==> src/rtl/pixel_config.sv <==
// Shared pixel configuration: default field widths and the
// pulse sequencer state encoding.
package pixel_config;

   localparam int CNT_W_DEF = 16;
   localparam int WID_W_DEF = 8;

   typedef enum logic [1:0] {
      IDLE = 2'd0,
      HIGH = 2'd1,
      LOW  = 2'd2,
      FIN  = 2'd3
   } seq_state_e;

endpackage

==> src/rtl/pulse_width_cnt.sv <==
// High-phase width counter: counts cycles spent in HIGH and flags
// the final cycle of the pulse.
module pulse_width_cnt #(
   parameter int WID_W = 8
) (
   input  logic             clk_in,
   input  logic             rst,
   input  logic             clr,
   input  logic             en,
   input  logic [WID_W-1:0] w_eff,
   output logic             last
);

   logic [WID_W-1:0] cnt_q;
   logic [WID_W-1:0] cnt_d;

   // clear outside HIGH, saturating count while high
   always_comb begin
      cnt_d = cnt_q;
      if (clr) begin
         cnt_d = '0;
      end else if (en && !(&cnt_q)) begin
         cnt_d = cnt_q + WID_W'(1);
      end
   end

   // count register
   always_ff @(posedge clk_in) begin
      if (rst) begin
         cnt_q <= '0;
      end else begin
         cnt_q <= cnt_d;
      end
   end

   assign last = (cnt_q == (w_eff - WID_W'(1)));

endmodule

==> src/rtl/pulse_seq_ctrl.sv <==
// Pulse train sequencer: emits pulse_num stretched pulses of a
// given width and period on a registered pulse_out.
module pulse_seq_ctrl
   import pixel_config::*;
#(
   parameter int CNT_W = CNT_W_DEF,
   parameter int WID_W = WID_W_DEF
) (
   input  logic             clk_in,
   input  logic             rst,
   input  logic             start,
   input  logic             abort,
   input  logic [CNT_W-1:0] pulse_num,
   input  logic [CNT_W-1:0] pulse_period,
   input  logic [WID_W-1:0] pulse_width,
   output logic             pulse_out,
   output logic             busy,
   output logic             done,
   output logic [CNT_W-1:0] pulse_cnt
);

   localparam int EXT_W = ((CNT_W > WID_W) ? CNT_W : WID_W) + 1;

   seq_state_e       state_q, state_d;
   logic [CNT_W-1:0] num_q, num_d;
   logic [CNT_W-1:0] per_q, per_d;
   logic [WID_W-1:0] wid_q, wid_d;
   logic [CNT_W-1:0] pcnt_q, pcnt_d;
   logic [CNT_W-1:0] cnt_q, cnt_d;
   logic             pulse_q, pulse_d;

   logic [WID_W-1:0] w_eff;
   logic [EXT_W-1:0] w_plus1;
   logic [EXT_W-1:0] per_x;
   logic [EXT_W-1:0] p_eff;
   logic [CNT_W-1:0] pcnt_inc;
   logic             per_elapsed;
   logic             w_last;
   logic             go;

   assign w_eff    = (wid_q == '0) ? WID_W'(1) : wid_q;
   assign w_plus1  = EXT_W'(w_eff) + EXT_W'(1);
   assign per_x    = EXT_W'(per_q);
   assign p_eff    = (per_x > w_plus1) ? per_x : w_plus1;
   assign pcnt_inc = (&pcnt_q) ? pcnt_q : pcnt_q + CNT_W'(1);
   assign per_elapsed = (EXT_W'(pcnt_q) >= p_eff) || (&pcnt_q);
   assign go       = start && !abort;

   pulse_width_cnt #(
      .WID_W (WID_W)
   ) u_wcnt (
      .clk_in (clk_in),
      .rst    (rst),
      .clr    (state_q != HIGH),
      .en     (state_q == HIGH),
      .w_eff  (w_eff),
      .last   (w_last)
   );

   // next-state, config latch and counter updates
   always_comb begin
      state_d = state_q;
      num_d   = num_q;
      per_d   = per_q;
      wid_d   = wid_q;
      pcnt_d  = pcnt_q;
      cnt_d   = cnt_q;
      unique case (state_q)
         IDLE, FIN: begin
            state_d = IDLE;
            if (go) begin
               num_d = pulse_num;
               per_d = pulse_period;
               wid_d = pulse_width;
               cnt_d = '0;
               if (pulse_num == '0) begin
                  state_d = FIN;
               end else begin
                  state_d = HIGH;
                  cnt_d   = CNT_W'(1);
                  pcnt_d  = CNT_W'(1);
               end
            end
         end
         HIGH: begin
            pcnt_d = pcnt_inc;
            if (abort) begin
               state_d = FIN;
            end else if (w_last) begin
               state_d = (cnt_q == num_q) ? FIN : LOW;
            end
         end
         LOW: begin
            pcnt_d = pcnt_inc;
            if (abort) begin
               state_d = FIN;
            end else if (per_elapsed) begin
               state_d = HIGH;
               cnt_d   = cnt_q + CNT_W'(1);
               pcnt_d  = CNT_W'(1);
            end
         end
         default: state_d = IDLE;
      endcase
      pulse_d = (state_d == HIGH);
   end

   // state and datapath registers
   always_ff @(posedge clk_in) begin
      if (rst) begin
         state_q <= IDLE;
         num_q   <= '0;
         per_q   <= '0;
         wid_q   <= '0;
         pcnt_q  <= '0;
         cnt_q   <= '0;
         pulse_q <= 1'b0;
      end else begin
         state_q <= state_d;
         num_q   <= num_d;
         per_q   <= per_d;
         wid_q   <= wid_d;
         pcnt_q  <= pcnt_d;
         cnt_q   <= cnt_d;
         pulse_q <= pulse_d;
      end
   end

   assign pulse_out = pulse_q;
   assign busy      = (state_q == HIGH) || (state_q == LOW);
   assign done      = (state_q == FIN);
   assign pulse_cnt = cnt_q;

endmodule

==> config.mk <==
export PLATFORM = asap7
export DESIGN_NAME = pulse_seq_ctrl
export DESIGN_NICKNAME = d
export VERILOG_FILES = /design/src/rtl/pixel_config.sv /design/src/rtl/pulse_width_cnt.sv /design/src/rtl/pulse_seq_ctrl.sv
export SDC_FILE = /design/constraint.sdc
export NUM_CORES = 1
export LEC_CHECK = 0
export BUFFER_PORTS_ARGS = -buffer_cell BUFx2_ASAP7_75t_R
export CAP_MARGIN = 20
export CORE_MARGIN = 1
export CORE_UTILIZATION = 39
export CORNER = BC
export CTS_BUF_LIST = BUFx16f_ASAP7_75t_R
export DETAILED_ROUTE_END_ITERATION = 10
export MAX_ROUTING_LAYER = M5
export PLACE_DENSITY_LB_ADDON = 0.05
export SETUP_SLACK_MARGIN = 30.0
export SLEW_MARGIN = 20
export SYNTH_ARGS = -nofsm -noshare
export SYNTH_HDL_FRONTEND = slang
export SYNTH_HIERARCHICAL = 1
export SYNTH_MINIMUM_KEEP_SIZE = 0
export SYNTH_SLANG_ARGS = --single-unit
==> constraint.sdc <==
# times in ps, capacitances in fF
create_clock -name clk_in -period 780 [get_ports clk_in]
set_input_delay 39 -clock clk_in [delete_from_list [all_inputs] [get_ports clk_in]]
set_output_delay 39 -clock clk_in [all_outputs]
set_load 10 [all_outputs]
# Word level (Yosys, flattened, before mapping)
# Cells that the tools add are included.
[word_totals]
word_cells = 64
output_inout_bits = 19
rom_bits = 0
latch_bits = 0
ramBits = 0
register_bits = 83
n_memories = 0
[classes]
n_addsub = 5
shifts = 0
eq_ne = 11
n_reduce_logical = 17
mux = 21
div = 0
order_cmp = 2
bitwise_logic = 0
mul = 0
[ops]
columns = ["operator", "n"]
rows = [
  ["16-bit 2-to-1 mux", 9],
  ["16-bit one-hot mux with 3 select lines", 1],
  ["16-bit by 1-bit adder with 16-bit output, second input constant", 2],
  ["16-bit one-hot mux with 2 select lines", 1],
  ["16-bit equality test", 1],
  ["16-bit greater-or-equal comparator", 1],
  ["16-bit by 9-bit > comparator with 1-bit output", 1],
  ["16-bit zero test", 1],
  ["16-bit AND reduction", 1],
  ["2-bit 2-to-1 mux", 6],
  ["8-bit by 1-bit adder with 9-bit output, second input constant", 1],
  ["8-bit by 1-bit adder with 8-bit output, second input constant", 1],
  ["8-bit equality test", 1],
  ["8-bit zero test", 1],
  ["8-bit 2-to-1 mux", 1],
  ["2-bit inequality test, second input constant", 4],
  ["8-bit AND reduction", 1],
  ["8-bit by 1-bit subtractor with 8-bit output, second input constant", 1],
  ["2-bit one-hot mux with 3 select lines", 1],
  ["2-bit by 1-bit equality test with 1-bit output, second input constant", 2],
  ["2-bit equality test, second input constant", 2],
  ["2-bit AND reduction", 2],
  ["4-bit AND reduction", 1],
  ["2-bit OR reduction", 2],
  ["7 further kinds", 11],
]

# Logic depth before layout (Yosys ltp)
# Gate-level depths: netlist of run 1.
[depth]
depth_word = 11
depth_mapped = 16
ltp_nobuf = 14

# Hierarchy
# Netlist of run 1, hierarchy kept.
[by_module_without_submodules]
columns = ["mod", "cells_each", "n_inst", "area_each_um2"]
rows = [
  ["pulse_seq_ctrl", 535, 1, 68.905],
  ["pulse_width_cnt", 74, 1, 9.156],
]

# Worst setup path after synthesis of run 1
# Ideal clock, no wire load.
[synth_timing]
path_kind = "reg-to-reg"
startpoint = "register wid_q[4]"
endpoint = "register cnt_q[7] (netlist: pulse_cnt[7])"
t_arrival_ps = 439.2
required_ps = 771.7
slack_ps = 332.4
path_buffers = 2
setup_time_ps = 8.3
period_less_slack_ps = 447.6
stages_incl_launch_ff = 17
cell_sequence = "DFFHQNx1 > BUFx6f > OR5x1 > OA21x2 > OR2x2 > OA211x2 > OA211x2 > AOI221x1 > NOR2x2 > OA21x2 > XOR2x2 > AO32x1 > AOI221x1 > OR3x2 > BUFx6f > AO32x1 > AO22x2"
[synth_via]
elab_chain_len = 9
[synth_lines]
columns = ["element", "line_no", "text"]
rows = [
  ["start: declaration", "pulse_seq_ctrl.sv:27", "logic [WID_W-1:0] wid_q, wid_d;"],
  ["start signal: assignment", "pulse_seq_ctrl.sv:122", "wid_q <= wid_d;"],
  ["8-bit zero test", "pulse_seq_ctrl.sv:41", "assign w_eff = (wid_q == '0) ? WID_W'(1) : wid_q;"],
  ["8-bit 2-to-1 mux *", "pulse_seq_ctrl.sv:41", ""],
  ["8-bit by 1-bit adder with 9-bit output *", "pulse_seq_ctrl.sv:42", "assign w_plus1 = EXT_W'(w_eff) + EXT_W'(1);"],
  ["16-bit by 9-bit > comparator with 1-bit output", "pulse_seq_ctrl.sv:44", "assign p_eff = (per_x > w_plus1) ? per_x : w_plus1;"],
  ["16-bit 2-to-1 mux *", "pulse_seq_ctrl.sv:44", ""],
  ["16-bit greater-or-equal comparator *", "pulse_seq_ctrl.sv:46", "assign per_elapsed = (EXT_W'(pcnt_q) >= p_eff) || (&pcnt_q);"],
  ["1-bit logical OR *", "pulse_seq_ctrl.sv:46", ""],
  ["2-bit inequality test (no line) *", "-", ""],
  ["4-bit AND reduction (no line) *", "-", ""],
  ["end signal: assignment", "pulse_seq_ctrl.sv:124", "cnt_q <= cnt_d;"],
  ["end: declaration", "pulse_seq_ctrl.sv:29", "logic [CNT_W-1:0] cnt_q, cnt_d;"],
]
# Every way passes the cells marked *; elsewhere a longest branch is shown, timed or not.
# A chain may end at the register's enable or synchronous reset.

# Final worst setup path of run 1
[layout_timing]
startpoint = "register wid_q[1]"
endpoint = "register cnt_q[2] (netlist: pulse_cnt[2])"
# Same word-level chain as after synthesis.

==> qor.yml, run 1 <==
std_cell_rows: 52
final_common_cell: "DFFHQNx1"
insertion_delay_ps: 39
ctsLongestPathBuffers: 2
total_power_w: 0.000505
synth_xor_area_share_pct: 8.48
ctsResizeCount: 0
drt_iter0_drc: 200
cts-root-buf: "BUFx16f"
yosys.area_share.simple_pct: 25.6
ys_types: 43
grt_max_degree: 74
ioPinCount: 63
synth.avg_cell_area_um2: 0.128
status: "completed"
wl_mm: 1.64
syn-cell-area_um2: 78.1
grt_pass1_wl_mm: 2.62
syn_nets: 653
viasPerCell: 7.46
skew_ps: 3.55
syn2layout_area_growth_pct: 10.6
synth-compound-area-share_pct: 26.4
hpwl_mm: 1.19
wl_per_cell_um: 2.17
tns_ps: 0
grtUsagem4_pct: 1.53
busiest_layer: "M2"
power_leakage_nw: 54.6
crit_type: "reg -> reg"
post-route-drc-count: 0
m2_usage_pct: 17.5
final-setup-viol-count: 0
worst_pin_slew_ps: 153
hold_viol_final: 0
ctsHoldBuffers: 0
ant_nets: 0
numCtsBuffers: 9
dr_total_vias: 5656
core_area_um2: 198
grt_pass1_vias: 5410
firstDrtPassIters: 4
synth_seq_cells: 83
slowest_delay_ps: 64
placement.io_buffers: 62
numClockSinks: 83
synthArstFlopShare_pct: 0
cp_cell_sequence: "OR5x1 -> OR2x2 -> XNOR2x1 -> OA211x2 -> OA211x2 -> AOI221x1 -> NOR2x2 -> OA21x2 -> XOR2x2 -> AO32x1 -> AOI221x1 -> OR3x2 -> NOR2x2 -> AO22x1"
post-route-period-util_pct: 64.4
gp_congestion: 0.668
fin_nets: 693
powerDensity_mw_per_mm2: 5850
min_path_type: "in -> reg"
die_w_um: 16.1
cts_htree_levels: 3
diodes: 0
die_area_um2: 261
synth_comb_area_leader: "compound AO/OA/AOI/OAI gates"
critPathBufInv: 0
final_util_pct: 43.6
yosysSeqAreaShare_pct: 31.0
start_util_pct: 39.4
yosys_most_used_dff: "DFFHQNx1"
crit_required_ps: 808
critPathMaxFanout: 18
slew-limit-headroom_pct: 52.1
slew_viol_final: 0
overflow: 0
fmax_ghz: 1.99
max-vdd-ir-drop_mv: 1.98
fin_crit_ps: 503
drive_gt1_share_pct: 38.4
n_fill_cell: 1045
critPathSlowestCell: "DFFHQNx1"
grt_usage_pct: 10.1
rsz0062_at_grt: "false"
arrival_ps: 531
synth_adder_area_share_pct: 1.01
maxCapViolCount: 0
path_clk_slew_ps: 11
critPathLaunchType: "register"
grt_use_m3_pct: 16.0
postCtsSetupBuffers: 0
yosysWarnings: 33
critPathCaptureType: "register"
crit_family: "compound AO/OA/AOI/OAI gates"
final_cell_mix: "DFFHQNx1, INVx1, BUFx2"
syn_inst: 609
cts_tree: "built"
die_h_um: 16.1
synthesized netlist by cell type, drive strengths merged (4+ instances only):
library cell / n / area, µm²
DFFHQN: 83 / 24.2
INV: 65 / 2.86
OA211: 56 / 6.53
NAND2: 53 / 4.64
BUF: 35 / 2.99
OR3: 35 / 3.08
NOR2: 32 / 2.92
XOR2: 24 / 3.85
AO32: 18 / 2.10
OR2: 18 / 1.57
AO22: 17 / 2.35
XNOR2: 17 / 2.77
AND3: 16 / 1.40
AO21: 16 / 1.40
OA21: 15 / 1.53
AND2: 14 / 1.22
OAI21: 14 / 1.63
OR4: 14 / 1.46
AND4: 12 / 1.24
OR5: 10 / 1.17
AOI21: 6 / 0.700
MAJ: 6 / 0.787
AOI221: 5 / 1.02
AND5: 4 / 0.642
AOI211: 4 / 0.700
NAND3: 4 / 0.642
power by group:
group / switching [W] / internal (W) / total, W
registers: 0.0000134 / 0.000174 / 0.000187
clock network: 0.0000784 / 0.000111 / 0.000189
logic: 0.0000632 / 0.0000656 / 0.000129
total: 0.000155 / 0.000350 / 0.000505
worst reg2reg max path: cells and delay by family (launching register included):
kind,cells,stage delay [ps]
xor gates and xnor gates,2,42
AOI/OAI and AO/OA,7,194
and+or+nand+nor,5,195
DFF,1,64
metrics by stage:
stage / hold slack [ps] / cell area (µm²) / instances / worst slack (ps)
4_1_cts: 15.2 / 86.3 / 758 / 286
5_1_grt: 14.5 / 86.3 / 758 / 267
2_1_floorplan: 34.3 / 78.1 / 609 / 332
3_3_place_gp: 48.0 / 82.8 / 742 / 289
3_5_place_dp: 48.1 / 82.8 / 742 / 282
6_report: 16.9 / 86.3 / 758 / 277
layer usage:
metal	routed length [µm]	up-vias
M1	-	2269
M2	698	3108
M4	81	50
M5	49	0
M6	0	0
M7	0	-
M3	814	229
layout make-up:
| cell class | instances | area (µm²) | share of cell area [%] |
|---|---|---|---|
| Multi-Input combinational cell | 426 | 48.0 | 55.6 |
| Sequential cell | 83 | 24.2 | 28.0 |
| Timing Repair Buffer | 64 | 4.69 | 5.44 |
| Tap cell | 104 | 3.03 | 3.51 |
| Clock buffer | 9 | 2.89 | 3.34 |
| Inverter | 65 | 2.86 | 3.31 |
| Clock inverter | 7 | 0.642 | 0.743 |
sequential cells by signal, indices dropped and copies added (netlist names):
| register | count |
|---|---|
| num_q | 16 |
| pcnt_q | 16 |
| per_q | 16 |
| pulse_cnt | 16 |
| pulse_out | 1 |
| state_q | 2 |
| u_wcnt/cnt_q | 8 |
| wid_q | 8 |
kinds of logic (layout without fill, tap and decap cells):
family / Yosys count / count (layout)
xor+xnor: 41 / 41
fa+ha+maj: 6 / 6
simple gates: 212 / 212
compound gates: 167 / 167
buf+inv: 100 / 145
flops: 83 / 83
worst paths after layout:
path,startpoint,slack [ps],end,cells past startpoint
worst max-delay path,wid_q[1],277,pulse_cnt[2],14
worst min-delay path,rst,17,pcnt_q[0],2
worst max register to register,wid_q[1],277,pulse_cnt[2],14
worst min register to register,u_wcnt/cnt_q[7],48,u_wcnt/cnt_q[7],1
Power figures use the tool's default switching activity.
==> run 2, diff against run 1 <==
clock period = 520 ps   (was 780 ps; I/O delays follow)
==> run 2 against run 1 <==
Net effect: final area is 2.0% higher; worst setup slack lost 210 ps; power grew 55%; clock skew increased by 0.096 ps; hold slack got worse by 13 ps; sequential share of layout area is 0.54 points lower; die area unchanged; register-to-register slack worse by 210 ps; global-route usage about the same; critical path depth rose by 2.
==> qor.yml, run 2 (synthesis results as in run 1) <==
final_cell_area_um2: 88.1  # +2.0%
min_path_type: "in -> reg"
dpl_cell_area_um2: 83.0  # +0.28%
overflow: 0  # unchanged
combPwrFrac_pct: 25.6  # about the same
power_frac_seq_pct: 35.7  # -1.4 points
numCtsBuffers: 9  # unchanged
powerDensity_mw_per_mm2: 8890  # +52%
clkPwrFrac_pct: 38.6  # +1.2 points
switching_power_w: 0.000248  # +60%
firstDrtPassIters: 4  # unchanged
ctsHoldBuffers: 0  # unchanged
grt_pass1_vias: 5348  # -1.1%
cts-root-buf: "BUFx16f"
fin_cells: 762  # +0.53%
hold_viol_final: 0  # unchanged
placement.io_buffers: 62  # unchanged
skew_ps: 3.65  # +0.0960 ps
dr_total_vias: 5660  # +0.071%
crit_type: "reg -> reg"
tns_ps: 0  # unchanged
post-route-period-util_pct: 87.8  # +23 points
dp_cells: 744  # +0.27%
std_cell_rows: 52  # unchanged
grt_max_degree: 74  # unchanged
gp_congestion: 0.664  # -0.64%
status: "completed"
path_clk_slew_ps: 11  # about the same
critPathBufInv: 2  # +2
critPathMaxFanout: 18  # unchanged
post-route-drc-count: 0  # unchanged
numClockSinks: 83  # unchanged
switching_share_pct: 31.6  # +0.91 points
cts_htree_levels: 3  # unchanged
drive_gt1_share_pct: 38.9  # +0.53 points
rsz0062_at_grt: "false"
dpl_worst_slack_ps: 37.9  # -244 ps
hpwl_mm: 1.20  # +1.4%
critPathCaptureType: "register"
ctsLongestPathBuffers: 2  # unchanged
syn2layout_area_growth_pct: 12.9
critPathSlowestCell: "DFFHQNx1"
drt_iter0_drc: 222  # +11%
grt_pass1_wl_mm: 2.63  # +0.42%
die_w_um: 16.1  # unchanged
final-setup-viol-count: 0  # unchanged
slowest_delay_ps: 61  # -3 ps
fmax_ghz: 2.19  # +10%
slew_viol_final: 0  # unchanged
wl_per_cell_um: 2.16  # -0.22%
crit_required_ps: 550  # -258 ps
grt_usage_pct: 10.1  # +0.039 points
final_common_cell: "DFFHQNx1"
arrival_ps: 487  # -44 ps
insertion_delay_ps: 39  # about the same
crit_family: "compound AO/OA/AOI/OAI gates"
critPathLaunchType: "register"
start_util_pct: 39.4  # unchanged
die_area_um2: 261  # unchanged
viasPerCell: 7.43  # -0.45%
diodes: 0  # unchanged
slew-limit-headroom_pct: 47.6  # -4.5 points
ioPinCount: 63  # unchanged
cp_cell_sequence: "OR5x1 -> OA21x2 -> OR2x2 -> OA211x2 -> OA211x2 -> AOI221x1 -> BUFx6f -> BUFx6f -> OR3x1 -> OA21x2 -> XOR2x2 -> AO32x1 -> AOI221x1 -> OR3x2 -> NOR2x2 -> AO22x2"
p_int_w: 0.000536  # +53%
setup_ws_ps: 63.3  # -214 ps
power_leakage_nw: 55.6  # +1.7%
core_area_um2: 198  # unchanged
die_h_um: 16.1  # unchanged
fin_nets: 697  # +0.58%
cts_tree: "built"
ant_nets: 0  # unchanged
worst_pin_slew_ps: 168  # +14.2 ps
final_cell_mix: "DFFHQNx1, INVx1, BUFx2"
maxCapViolCount: 0  # unchanged
fin_crit_ps: 457  # -45.9 ps
wl_mm: 1.65  # +0.30%
max-vdd-ir-drop_mv: 3.09  # +56%
==> run 2: what timing repair did <==
action,4_1_cts,5_1_grt
setup buffers,0,2
endpoints found under the setup margin,0,15
gates resized for setup,0,1
==> run 2: metal layers <==
layer,wire [µm],global-route usage [%],part of all wire [%],vias up
M7,0,-,0,-
M6,0,-,0,0
M5,38,1.74,2.3,0
M4,82,2.42,5.0,42
M3,840,16.2,51,203
M2,688,17.2,42,3139
M1,-,-,-,2276
==> run 2: cell type report <==
cell class,instances,area [µm²]
inverters,65,2.86
fillers,1041,110
clock buffers,9,2.89
flip-flops and latches,83,24.2
multi-input cells,426,48.0
well taps,104,3.03
repair buffers,68,5.22
clock inverters,7,1.87
==> run 2: final timing paths <==
path | startpoint | to | slack (ps) | cells past startpoint
worst max-delay path | wid_q[0] | pulse_cnt[13] | 63 | 16
worst min-delay path | rst | pcnt_q[0] | 4 | 2
worst max register to register | wid_q[0] | pulse_cnt[13] | 63 | 16
worst min register to register | pcnt_q[13] | pcnt_q[13] | 48 | 2
==> run 2: worst reg2reg max path, stage by stage (launching register included) <==
cell      delay (ps)
DFFHQNx1          61
OR5x1             52
OA21x2            26
OR2x2             17
OA211x2           27
OA211x2           24
AOI221x1          14
BUFx6f            18
BUFx6f            14
OR3x1             11
OA21x2            20
XOR2x2            26
AO32x1            18
AOI221x1          16
OR3x2             46
NOR2x2            33
AO22x2            25
==> run 2: power groups by stage <==
stage / Clock [W] / Combinational, W / Sequential (W)
2_1_floorplan: 0 / 0.000177 / 0.000280
3_3_place_gp: 0 / 0.000192 / 0.000287
3_5_place_dp: 0 / 0.000193 / 0.000287
4_1_cts: 0.000307 / 0.000194 / 0.000281
5_1_grt: 0.000314 / 0.000210 / 0.000281
6_report: 0.000303 / 0.000201 / 0.000280
==> run 2: stage by stage <==
stage	power [W]	hold WS, ps	utilization [%]
after floorplan	0.000457	21.3	-
after global placement	0.000479	44.9	42.0
after detailed placement	0.000481	45.0	42.0
after CTS	0.000782	1.88	44.4
after global routing	0.000805	3.11	44.5
final	0.000784	4.20	44.5
==> run 3, diff against run 2 <==
CELL_PAD_IN_SITES_DETAIL_PLACEMENT = 0   (was unset)
CELL_PAD_IN_SITES_GLOBAL_PLACEMENT = 1   (was unset)
CORE_MARGIN = 2.5   (was 1)
==> run 3 against run 2 <==
Net effect: utilization up 0.43 points; sequential power about the same; power down 2.6%; die area up 41%; maximum frequency down 4.0%; largest power group unchanged.
==> qor.yml, run 3 (synthesis results as in run 1) <==
ctsLongestPathBuffers: 2  # unchanged
final_cell_mix: "DFFHQNx1, INVx1, BUFx2"
wl_m4_um: 130  # +59%
maxCapViolCount: 0  # unchanged
numCtsBuffers: 9  # unchanged
combPwrFrac_pct: 25.4  # -0.2 points
ioPinCount: 63  # unchanged
critPathMaxFanout: 18  # unchanged
drt_iter0_drc: 128  # -42%
dpl_cell_area_um2: 83.0  # about the same
dp_cells: 743  # -0.13%
whs_path_depth: 2  # unchanged
wl_per_cell_um: 2.31  # +6.8%
worst_pin_slew_ps: 146  # -21.7 ps
overflow: 0  # unchanged
clkPwrFrac_pct: 37.9  # -0.7 points
max-vdd-ir-drop_mv: 2.97  # -3.8%
postCtsSetupBuffers: 0  # unchanged
crit_required_ps: 548  # -2 ps
critPathLaunchType: "register"
grt_pass1_wl_mm: 2.68  # +1.9%
status: "completed"
hpwl_mm: 1.31  # +9.3%
grt_pass1_vias: 5290  # -1.1%
powerDensity_mw_per_mm2: 8740  # -1.7%
dpl_worst_slack_ps: 44.4  # +6.52 ps
switching_share_pct: 30.9  # -0.65 points
std_cell_rows: 51  # -1.9%
die_area_um2: 367  # +41%
final_common_cell: "DFFHQNx1"
fin_cells: 759  # -0.39%
cts-root-buf: "BUFx16f"
setup_ws_ps: 44.1  # -19.1 ps
rsz0062_at_grt: "false"
final-setup-viol-count: 0  # unchanged
critPathSlowestCell: "DFFHQNx1"
routed-wl-m3_um: 873  # +3.9%
post-route-period-util_pct: 91.5  # +3.7 points
ctsResizeCount: 0  # unchanged
reg2regPathDepth: 14  # -2
min_path_type: "in -> reg"
die_h_um: 19.1  # +19%
power_leakage_nw: 55.1  # -0.84%
p_int_w: 0.000527  # -1.7%
placement.io_buffers: 62  # unchanged
gp_congestion: 0.589  # -11%
numClockSinks: 83  # unchanged
start_util_pct: 40.2  # +0.77 points
skew_ps: 3.84  # +0.189 ps
wl_mm: 1.75  # +6.4%
critPathCaptureType: "register"
reg2reg_from: "wid_q[0]"
arrival_ps: 504  # +17 ps
slew_viol_final: 0  # unchanged
diodes: 0  # unchanged
final_cell_area_um2: 87.2  # -0.98%
drive_gt1_share_pct: 38.8  # -0.093 points
fmax_ghz: 2.10  # -4.0%
tns_ps: 0  # unchanged
wl_m2_um: 695  # +1.0%
ctsHoldBuffers: 0  # unchanged
worst_hold_slack_ps: 6.65  # +2.45 ps
syn2layout_area_growth_pct: 11.8
insertion_delay_ps: 39  # about the same
r2r_end: "pulse_cnt[15]"
hold_viol_final: 0  # unchanged
crit_type: "reg -> reg"
slowest_delay_ps: 61  # about the same
post-route-drc-count: 0  # unchanged
switching_power_w: 0.000236  # -4.7%
cts_tree: "built"
path_clk_slew_ps: 11  # about the same
cp_cell_sequence: "OR5x1 -> OA21x2 -> OR2x2 -> OA211x2 -> OA211x2 -> AOI221x1 -> NOR2x2 -> OA21x2 -> XOR2x2 -> AO32x1 -> AOI221x1 -> OR3x2 -> NOR2x2 -> AO22x1"
grt_usage_pct: 7.38  # -2.7 points
power_frac_seq_pct: 36.7  # +1.0 points
holdPathEnd: "u_wcnt/cnt_q[7]"
die_w_um: 19.1  # +19%
cts_htree_levels: 3  # unchanged
dr_total_vias: 5573  # -1.5%
fin_crit_ps: 476  # +19.1 ps
slew-limit-headroom_pct: 54.4  # +6.8 points
core_area_um2: 194  # -1.9%
rrSetupSlack_ps: 44  # -19 ps
viasPerCell: 7.34  # -1.1%
hold_start: "rst"
ant_nets: 0  # unchanged
grt_max_degree: 74  # unchanged
fin_nets: 696  # -0.14%
firstDrtPassIters: 4  # unchanged
-- run 3: routing by layer --
layer  part of all wire (%)  track usage, %
M5                      3.1            1.45
M2                       40            11.7
M4                      7.4            2.68
M6                        0               -
M7                        0               -
M3                       50            11.7
-- run 3: critical path: cells and delay by family, from the launching register on --
| family | cells | cell delay (ps) |
|---|---|---|
| flops | 1 | 61 |
| simple gates | 5 | 168 |
| compound gates | 8 | 200 |
| xor+xnor | 1 | 25 |
-- run 3: area by class of cell --
type                    instances  area, µm²
fillers                       970        107
clock inverters                 7       1.33
inverters                      65       2.86
clock buffers                   9       2.89
multi-input cells             426       48.0
well taps                     102       2.97
flip-flops and latches         83       24.2
repair buffers                 67       4.96
-- run 3: worst max path at each step --
stage | start | endpoint | slack [ps] | cells past startpoint
after CTS | wid_q[1] | pulse_cnt[15] | 46 | 14
after global routing | wid_q[0] | pulse_cnt[12] | 32 | 14
after global placement | wid_q[1] | pulse_cnt[5] | 49 | 14
after floorplan | wid_q[4] | pulse_cnt[7] | 72 | 16
final | wid_q[0] | pulse_cnt[15] | 44 | 14
after detailed placement | wid_q[1] | pulse_cnt[15] | 44 | 14
-- run 3: through the flow --
step | utilization [%] | power, W
global route | 45.0 | 0.000785
floorplan | - | 0.000457
CTS | 44.9 | 0.000767
finish | 45.0 | 0.000763
global placement | 42.8 | 0.000479
detailed placement | 42.8 | 0.000480
-- run 3: power groups by stage --
stage	Combinational (W)	Sequential, W	Clock [W]
CTS	0.000194	0.000280	0.000293
finish	0.000194	0.000280	0.000289
floorplan	0.000177	0.000280	0
detailed placement	0.000193	0.000287	0
global route	0.000203	0.000281	0.000301
global placement	0.000192	0.000287	0
